==> config.mk <==
export PLATFORM = ihp-sg13g2
export DESIGN_NAME = crc_serial_engine
export DESIGN_NICKNAME = d
export VERILOG_FILES = /design/src/rtl/crc_serial_engine.sv
export SDC_FILE = /design/constraint.sdc
export NUM_CORES = 1
export LEC_CHECK = 0
export ABC_AREA = 0
export BUFFER_PORTS_ARGS = -buffer_cell sg13g2_buf_4
export CELL_PAD_IN_SITES_DETAIL_PLACEMENT = 1
export CELL_PAD_IN_SITES_GLOBAL_PLACEMENT = 2
export CORE_MARGIN = 30
export CORE_UTILIZATION = 41
export DETAILED_ROUTE_END_ITERATION = 10
export PLACE_DENSITY = 0.95
export SETUP_SLACK_MARGIN = 0.1
export SYNTH_ARGS = -nofsm -noshare
export SYNTH_HDL_FRONTEND = slang
export SYNTH_SLANG_ARGS = --single-unit
==> constraint.sdc <==
create_clock -name clk -period 1.9 [get_ports clk]
set_input_delay 0.38 -clock clk [delete_from_list [all_inputs] [get_ports clk]]
set_output_delay 0.38 -clock clk [all_outputs]
set_load 0.1 [all_outputs]
==> src/rtl/crc_serial_engine.sv <==
`default_nettype none
// ============================================================================
//  Module   : crc_serial_engine
//  Purpose  : Bit-serial CRC engine. Latches a K-bit word on a start
//             handshake and shifts up to K bits MSB-first, one per clock,
//             through a reflected-polynomial LFSR. Supports a configurable
//             initial value, a final XOR, multi-word chaining and an
//             expected-value compare.
//  Ports    :
//    clk       in   1   clock, rising edge
//    rst_n     in   1   synchronous active-low reset
//    start     in   1   process one word (accepted in IDLE or DONE)
//    cont      in   1   1: continue from current register, 0: load INIT
//    data_in   in   K   word, latched on accept
//    len       in   LW  bits to process (0 or >K means K), latched on accept
//    expected  in   W   compare value, latched on accept
//    busy      out  1   high while shifting
//    done      out  1   one-cycle result-valid pulse
//    count     out  LW  bits processed in current / last word
//    crc_out   out  W   register ^ XOR_OUT, held until next done / reset
//    match     out  1   crc_out == latched expected, held with crc_out
//  Revision : 1.0 - initial release
// ============================================================================
module crc_serial_engine #(
    parameter int             W       = 24,
    parameter logic [W-1:0]   POLY    = 24'h884110,
    parameter int             K       = 40,
    parameter logic [W-1:0]   INIT    = '0,
    parameter logic [W-1:0]   XOR_OUT = '0,
    localparam int            LW      = $clog2(K+1)
) (
    input  logic          clk,
    input  logic          rst_n,
    input  logic          start,
    input  logic          cont,
    input  logic [K-1:0]  data_in,
    input  logic [LW-1:0] len,
    input  logic [W-1:0]  expected,
    output logic          busy,
    output logic          done,
    output logic [LW-1:0] count,
    output logic [W-1:0]  crc_out,
    output logic          match
);

    localparam logic [1:0] S_IDLE = 2'd0;
    localparam logic [1:0] S_RUN  = 2'd1;
    localparam logic [1:0] S_DONE = 2'd2;

    localparam logic [LW-1:0] C_K   = LW'(K);
    localparam logic [LW-1:0] C_ONE = LW'(1);

    logic [1:0]    r_state;
    logic [1:0]    w_state_next;

    // r_data is shifted left once per processed bit so the current data
    // bit is always at the MSB; this equals data_q[K-1-count].
    logic [K-1:0]  r_data;
    logic [W-1:0]  r_expected;
    logic [LW-1:0] r_len_eff;
    logic [LW-1:0] r_count;
    logic [W-1:0]  r_crc;
    logic [W-1:0]  r_crc_out;
    logic          r_match;

    logic          w_accept;
    logic [LW-1:0] w_len_eff;
    logic          w_fb;
    logic [W-1:0]  w_crc_next;
    logic [W-1:0]  w_crc_final;
    logic          w_last;

    assign w_accept    = start && ((r_state == S_IDLE) || (r_state == S_DONE));
    assign w_len_eff   = ((len == '0) || (len > C_K)) ? C_K : len;
    assign w_fb        = r_data[K-1] ^ r_crc[0];
    assign w_crc_next  = (r_crc >> 1) ^ (w_fb ? POLY : '0);
    assign w_crc_final = w_crc_next ^ XOR_OUT;
    assign w_last      = (r_count == (r_len_eff - C_ONE));

    // ------------------------------------------------------------------
    // FSM: state register
    // ------------------------------------------------------------------
    always_ff @(posedge clk) begin
        if (!rst_n) begin
            r_state <= S_IDLE;
        end else begin
            r_state <= w_state_next;
        end
    end

    // ------------------------------------------------------------------
    // FSM: next-state logic
    // ------------------------------------------------------------------
    always_comb begin
        w_state_next = r_state;
        case (r_state)
            S_IDLE: begin
                if (start) begin
                    w_state_next = S_RUN;
                end
            end
            S_RUN: begin
                if (w_last) begin
                    w_state_next = S_DONE;
                end
            end
            S_DONE: begin
                w_state_next = start ? S_RUN : S_IDLE;
            end
            default: begin
                w_state_next = S_IDLE;
            end
        endcase
    end

    // ------------------------------------------------------------------
    // FSM: output logic
    // ------------------------------------------------------------------
    always_comb begin
        busy = 1'b0;
        done = 1'b0;
        case (r_state)
            S_RUN:   busy = 1'b1;
            S_DONE:  done = 1'b1;
            default: begin
                busy = 1'b0;
                done = 1'b0;
            end
        endcase
    end

    // ------------------------------------------------------------------
    // Datapath. Accept and shift are mutually exclusive because accept is
    // only possible outside RUN; a start seen during RUN is ignored.
    // ------------------------------------------------------------------
    always_ff @(posedge clk) begin
        if (!rst_n) begin
            r_data     <= '0;
            r_expected <= '0;
            r_len_eff  <= C_K;
            r_count    <= '0;
            r_crc      <= INIT;
            r_crc_out  <= '0;
            r_match    <= 1'b0;
        end else if (w_accept) begin
            r_data     <= data_in;
            r_expected <= expected;
            r_len_eff  <= w_len_eff;
            r_count    <= '0;
            // Chaining keeps the register as left by the previous word.
            if (!cont) begin
                r_crc <= INIT;
            end
        end else if (r_state == S_RUN) begin
            r_data  <= r_data << 1;
            r_crc   <= w_crc_next;
            r_count <= r_count + C_ONE;
            if (w_last) begin
                r_crc_out <= w_crc_final;
                r_match   <= (w_crc_final == r_expected);
            end
        end
    end

    assign count   = r_count;
    assign crc_out = r_crc_out;
    assign match   = r_match;

endmodule
`default_nettype wire

==> metrics.txt, run 1 <==
IO buf count 106; pre-CTS setup slack 185.2 ps; # IOs 107; Inserted Clock Buffers 49; max cap viols 0; multi-input combinational cell area 0.003847 mm^2; via/cell ratio 5.460; row count 42; Antenna diodes 0; Hold Vio Cnt, Final 0; Post-Syn Area 0.01059 mm^2; outcome finished, violations left; hold depth 3; vias 4794; slack of the critical path 285.2 ps; drt first pass iters 4; number of distinct library cells after synthesis 28; Yosys reg bits 127; worst skew pair latency 370 ps; Net Switching 1281 uW; Hold Startpoint expected[8]; tap cells 0; number of fill cells 1660; Max Slew Vio Count 0; internal power 6406 uW; CP startpoint kind register; H-tree levels 5; global-route usage over all layers 0.06915; 1st-iter DRT viols 157; Clock Sinks 127; Area Overhead vs Synth 38.29%; Starting Density 0.4159; Yosys Warn Count 1; vias in the first global route 5322; Power Density 525.2 mW/mm^2; r2r setup slk 300 ps; final setup vio count 0; Critical Path AT 1230 ps; Peak Freq 619.3 MHz; Clock Pin Slew Worst Setup and Hold Paths 20 ps; switching share of total power 0.1667; critical path capture point type output pin; Hold WC Path Type primary input to register; failing checks fanout limit; total grt overflow 0; Detail Placement HPWL 19450 um; initial antenna violation count 0; DRT Metal2 WL 13890 um; kind of critical path register to output pin; routed len/inst 28.42 um; Sequential Power Share 0.493; share of the clock period used by the worst path 0.8499; top cell type's share of synthesized area 0.5879; Bufs on Longest Clock Path 3; Placeable Area 0.02545 mm^2; Final nets 953; RSZ-0062 raised after global routing false; Synth area leader dfrbpq_1; GPL Wtd Cong 0.5271; Hold EP r_expected[8]$_SDFFE_PN0P_; Combinational Power Share 0.054; Die Wd 220.7 um; slew of the pin with the lowest slew margin 463.9 ps; clock power share 0.454; Peak VDD IR 3460 uV; setup_tns 0 ps; Reg-to-Reg Start count[3]$_SDFFE_PP0P_; max-fanout violation count 1; first-pass GRT wire length 37990 um; R2R cell count 8; DRC violations left 0; Metal3 Wirelength 10870 um; total length of routed wires 24960 um; synth top area cells dfrbpq_1 (59%), nand2_1 (6.7%), a22oi_1 (6.6%); register area share after synthesis 0.5879; worst endpoint required time 1520 ps; Mapped Cells 579; R2R Path End crc_out[10]$_SDFFE_PN0P_; minimum clock period 1615 ps; Die Area 0.04870 mm^2; die extent in y 220.7 um; TritonCTS clock tree done; Reg area 0.006222 mm^2; Metal4 routed WL 194 um; most frequent cells in the layout dfrbpq_1 (127), tiehi (127), buf_4 (106); Slew headroom 0.8150; final clock skew 6.680 ps; Mean Syn Cell Area 18.28 um^2; fraction of layout cells with a size suffix above 1 0.1811; root buf cell buf_8; leakage 0.6849 uW; largest net degree at the start of global routing 17; CP Max Fanout 8; DRT antenna net count 0
sequential cells by signal (all words and copies together), names as in the netlist:
signal      cells
r_expected     24
r_crc          24
count           6
r_data         40
match           1
r_len_eff       6
r_state         2
crc_out        24
final cells by class:
type	count	share of cell area
multi-input cells	378	0.2628
flip-flops and latches	127	0.4250
repair buffers	164	0.1342
clock buffers	49	0.1028
tie cells	127	0.06296
clock inverters	1	0.0003718
inverters	32	0.01190
cell families (layout without fill, tap and decap cells):
kind of cell              after synthesis  after routing  share of synthesized area
DFF                                   127            127                     0.5879
xor gates and xnor gates               37             37                    0.05075
buffers and inverters                  73            246                    0.04852
other                                   1            127                  0.0006858
muxes                                  26             26                    0.04458
AOI/OAI and AO/OA                     141            141                     0.1320
and+or+nand+nor                       174            174                     0.1356
critical path, cell delays in order (launching register included):
cell,delay (ps)
dfrbpq_1,210
nor2b_2,250
buf_1,200
buf_4,210
how the worst max path moves through the flow:
stage | end | slack, ps | start
global placement | r_data[12]$_SDFFE_PN0P_ | 240 | r_state[0]$_SDFFE_PN0P_
CTS | busy | 110 | r_state[0]$_SDFFE_PN0P_
global route | crc_out[22]$_SDFFE_PN0P_ | 160 | count[3]$_SDFFE_PP0P_
finish | busy | 290 | r_state[0]$_SDFFE_PN0P_
floorplan | crc_out[14]$_SDFFE_PN0P_ | 230 | count[3]$_SDFFE_PP0P_
detailed placement | r_data[10]$_SDFFE_PN0P_ | 190 | r_state[0]$_SDFFE_PN0P_
metal layers:
metal	part of all wire	global-route usage
Metal3	0.44	0.1077
Metal2	0.56	0.1761
Metal5	0	0
Metal4	0.0078	0
power groups by stage:
stage | registers, uW | logic, uW | clock network [uW]
6_report | 3790 | 413 | 3490
4_1_cts | 3790 | 409 | 3520
2_1_floorplan | 3800 | 222 | 0
3_5_place_dp | 3810 | 404 | 0
5_1_grt | 3790 | 459 | 3650
3_3_place_gp | 3810 | 391 | 0
per-stage QoR:
step	hold slack, ps	total power [uW]	area, um^2	cells	util
after floorplan	273.5	4026	11500	705	-
final	187.1	7688	14640	878	0.5751
after CTS	165.6	7720	14640	878	0.5750
after global placement	288.0	4199	13130	828	0.5157
after detailed placement	292.9	4218	13130	828	0.5157
after global routing	169.0	7901	14640	878	0.5751
cells in the mapped netlist:
cell,n
and4_1,2
and2_1,24
a21o_1,1
buf_2,1
nor2_1,15
a21oi_1,67
tiehi,1
a22oi_1,64
or3_1,2
inv_1,32
dfrbpq_1,127
buf_8,2
xnor2_1,13
nand3b_1,2
buf_1,37
nor3_1,3
or4_1,1
nand2_1,97
mux2_1,26
nand2b_1,5
nand4_1,7
nor4_1,5
o21ai_1,9
nand3_1,4
and3_1,2
nor2b_1,5
buf_4,1
xor2_1,24
what timing repair did:
item                                    in CTS  in global routing
resized for setup                            0                  1
hold buffers                                 0                  0
setup buffers                                0                  0
endpoints found under the setup margin       0                  9
hold endpoints to repair                     0                  0
No activity file was read; power rests on OpenSTA's default activity.
==> inputs of run 2 (changes only) <==
--- a/config.mk
+++ b/config.mk
@@ -5,14 +5,14 @@
 export SDC_FILE = /design/constraint.sdc
 export NUM_CORES = 1
 export LEC_CHECK = 0
-export ABC_AREA = 0
+export ABC_AREA = 1
 export BUFFER_PORTS_ARGS = -buffer_cell sg13g2_buf_4
 export CELL_PAD_IN_SITES_DETAIL_PLACEMENT = 1
 export CELL_PAD_IN_SITES_GLOBAL_PLACEMENT = 2
 export CORE_MARGIN = 30
-export CORE_UTILIZATION = 41
+export CORE_UTILIZATION = 37
 export DETAILED_ROUTE_END_ITERATION = 10
-export PLACE_DENSITY = 0.95
+export PLACE_DENSITY = 0.91
 export SETUP_SLACK_MARGIN = 0.1
 export SYNTH_ARGS = -nofsm -noshare
 export SYNTH_HDL_FRONTEND = slang
==> constraint.sdc (replaced) <==
create_clock -name clk -period 1.5 [get_ports clk]
set_input_delay 0.3 -clock clk [delete_from_list [all_inputs] [get_ports clk]]
set_output_delay 0.3 -clock clk [all_outputs]
set_load 0.1 [all_outputs]
==> run 2 against run 1 <==
Compared with the run above: the flow still finishes with violations (fanout limit); combinational power increased by 45%; core utilization decreased by 4.8 points; sequential share of layout area decreased by 2.3 points; global-route usage decreased by 0.44 points; area after synthesis increased by 4.7%; worst hold slack got worse by 83 ps; total power increased by 28%; worst setup slack got worse by 83 ps; critical endpoint unchanged.
==> metrics.txt, run 2 <==
slew of the pin with the lowest slew margin 254.6 ps; critical path capture point type output pin; synth top area cells dfrbpq_1 (56%), nand2_1 (8.6%), nor2_1 (6.4%); most common cell after layout, fill and taps aside nand2_1; Post-Syn Area 0.01108 mm^2; Detail Placement HPWL 20470 um; top cell type's share of synthesized area 0.5614; Placed Instances 974; final non-filler cell total 1027; Yosys Warn Count 1; total length of routed wires 26020 um; Biggest register r_data; max-fanout violation count 1; max FFs per register 40; number of distinct library cells after synthesis 20; Mean Syn Cell Area 15.70 um^2; first-pass GRT wire length 40130 um; drt first pass iters 4; vias in the first global route 5966; leakage 0.8739 uW; failing checks fanout limit; Combinational Power Share 0.061; outcome finished, violations left; # IOs 107; global-route usage over all layers 0.06475; 1st-iter DRT viols 223; total grt overflow 0; switching share of total power 0.1714; register area share after synthesis 0.5614; Hold EP r_expected[5]$_SDFFE_PN0P_; worst skew pair latency 370 ps; minimum clock period 1298 ps; Peak Freq 770.5 MHz; Mapped Cells 706; initial antenna violation count 0; kind of critical path register to output pin; routed len/inst 25.34 um; GPL Wtd Cong 0.5227; Final nets 1100; setup_tns 0 ps; most common library cells after synthesis nand2_1 (131), dfrbpq_1 (127), nor2_1 (97); Sequential Power Share 0.486; tap cells 0; CP startpoint kind register; most frequent cells in the layout nand2_1 (130), tiehi (127), dfrbpq_1 (120); Most used DFF post-synth dfrbpq_1; most frequent cell after synthesis nand2_1; TritonCTS clock tree done; root buf cell buf_8; final clock skew 7.377 ps; R2R Path End crc_out[2]$_SDFFE_PN0P_; clock power share 0.453; largest net degree at the start of global routing 17; Hold Startpoint expected[5]; Net Switching 1693 uW; H-tree levels 5; vias 5206; dpl cell area 0.01382 mm^2; Hold WC Path Type primary input to register; worst endpoint required time 1200 ps; R2R cell count 10; via/cell ratio 5.069; internal power 8184 uW; Die Area 0.05432 mm^2; Max Slew Vio Count 0; Bufs on Longest Clock Path 3; Synth area leader dfrbpq_1; CP Max Fanout 5; Peak VDD IR 9252 uV; DRT antenna net count 0; row count 45; Placeable Area 0.02939 mm^2; final setup vio count 0; IO buf count 106; Die Wd 233.1 um; Hold Vio Cnt, Final 0; Antenna diodes 0; Inserted Clock Buffers 49; RSZ-0062 raised after global routing false; fraction of layout cells with a size suffix above 1 0.1918; post-route cell area 0.01549 mm^2; Yosys reg bits 127; share of the clock period used by the worst path 0.8652; die extent in y 233.1 um; Clock Sinks 127; max cap viols 0; DRC violations left 0; Area Overhead vs Synth 39.80%; hold depth 3; r2r setup slk 210 ps; Critical Path AT 1000 ps; Clock Pin Slew Worst Setup and Hold Paths 30 ps; Starting Density 0.3770; Power Density 637.5 mW/mm^2; Slew headroom 0.8985; Reg-to-Reg Start r_len_eff[1]$_SDFFE_PN0P_
[run 2: critical path: stages (launching register included)]
cell      delay, ps
dfrbpq_2        190
inv_1            60
nor2_2           60
buf_2            90
buf_4           110
buf_8           110
[run 2: layout make-up]
class | count | area (um^2)
Clock inverter | 1 | 5.443
Sequential cell | 127 | 6234
Fill cell | 2028 | 13900
Clock buffer | 51 | 1519
Multi-Input combinational cell | 468 | 4204
Timing Repair Buffer | 181 | 2215
Tie cell | 127 | 921.7
Inverter | 72 | 393.7
[run 2: cells by family (layout without fill, tap and decap cells)]
| logic type | Yosys count | after routing | share of synthesized area |
|---|---|---|---|
| AND/OR/NAND/NOR | 331 | 331 | 0.2379 |
| flip-flops | 127 | 127 | 0.5614 |
| AO/OA/AOI/OAI | 114 | 114 | 0.1080 |
| buffers and inverters | 110 | 305 | 0.06189 |
| XOR/XNOR | 23 | 23 | 0.03013 |
| other | 1 | 127 | 0.0006549 |
[run 2: layer usage]
metal / part of all wire / vias to the layer above / global-route usage / wire (um)
Metal1: - / 2914 / - / -
Metal2: 0.51 / 2267 / 0.1521 / 13370
Metal3: 0.48 / 25 / 0.1110 / 12440
Metal4: 0.0085 / 0 / 0 / 221
Metal5: 0 / - / 0 / 0
[run 2: through the flow]
step | hold slack [ps] | setup WS (ps) | power [uW] | utilization
finish | 104.0 | 202.2 | 9877 | 0.5271
global route | 80.96 | 99.19 | 10180 | 0.5271
CTS | 81.91 | 109.5 | 9916 | 0.5229
detailed placement | 294.4 | 125.6 | 5418 | 0.4702
global placement | 288.8 | 167.5 | 5400 | 0.4702
floorplan | 272.5 | 183.3 | 5155 | -
[run 2: timing repair]
action	4_1_cts	5_1_grt
resized for setup	4	32
gates cloned	0	0
setup buffers	1	0
setup endpoints to repair	1	29
hold buffers	0	0
pin swaps	0	8
[run 2: how the worst max path moves through the flow]
stage,start,to,slack [ps],cells after the start
2_1_floorplan,count[3]$_SDFFE_PP0P_,crc_out[10]$_SDFFE_PN0P_,180,8
3_3_place_gp,r_len_eff[0]$_SDFFE_PN0P_,crc_out[13]$_SDFFE_PN0P_,170,11
3_5_place_dp,r_len_eff[0]$_SDFFE_PN0P_,crc_out[13]$_SDFFE_PN0P_,130,11
4_1_cts,r_len_eff[0]$_SDFFE_PN0P_,crc_out[13]$_SDFFE_PN0P_,110,11
5_1_grt,r_len_eff[1]$_SDFFE_PN0P_,crc_out[20]$_SDFFE_PN0P_,100,11
6_report,r_state[0]$_SDFFE_PN0P_,busy,200,5
[run 2: power by group through the flow]
stage | sequential (uW) | combinational (uW) | clock, uW
final | 4810 | 598 | 4470
after global routing | 4810 | 671 | 4690
after floorplan | 4830 | 326 | 0
after CTS | 4800 | 589 | 4520
after detailed placement | 4840 | 580 | 0
after global placement | 4830 | 567 | 0
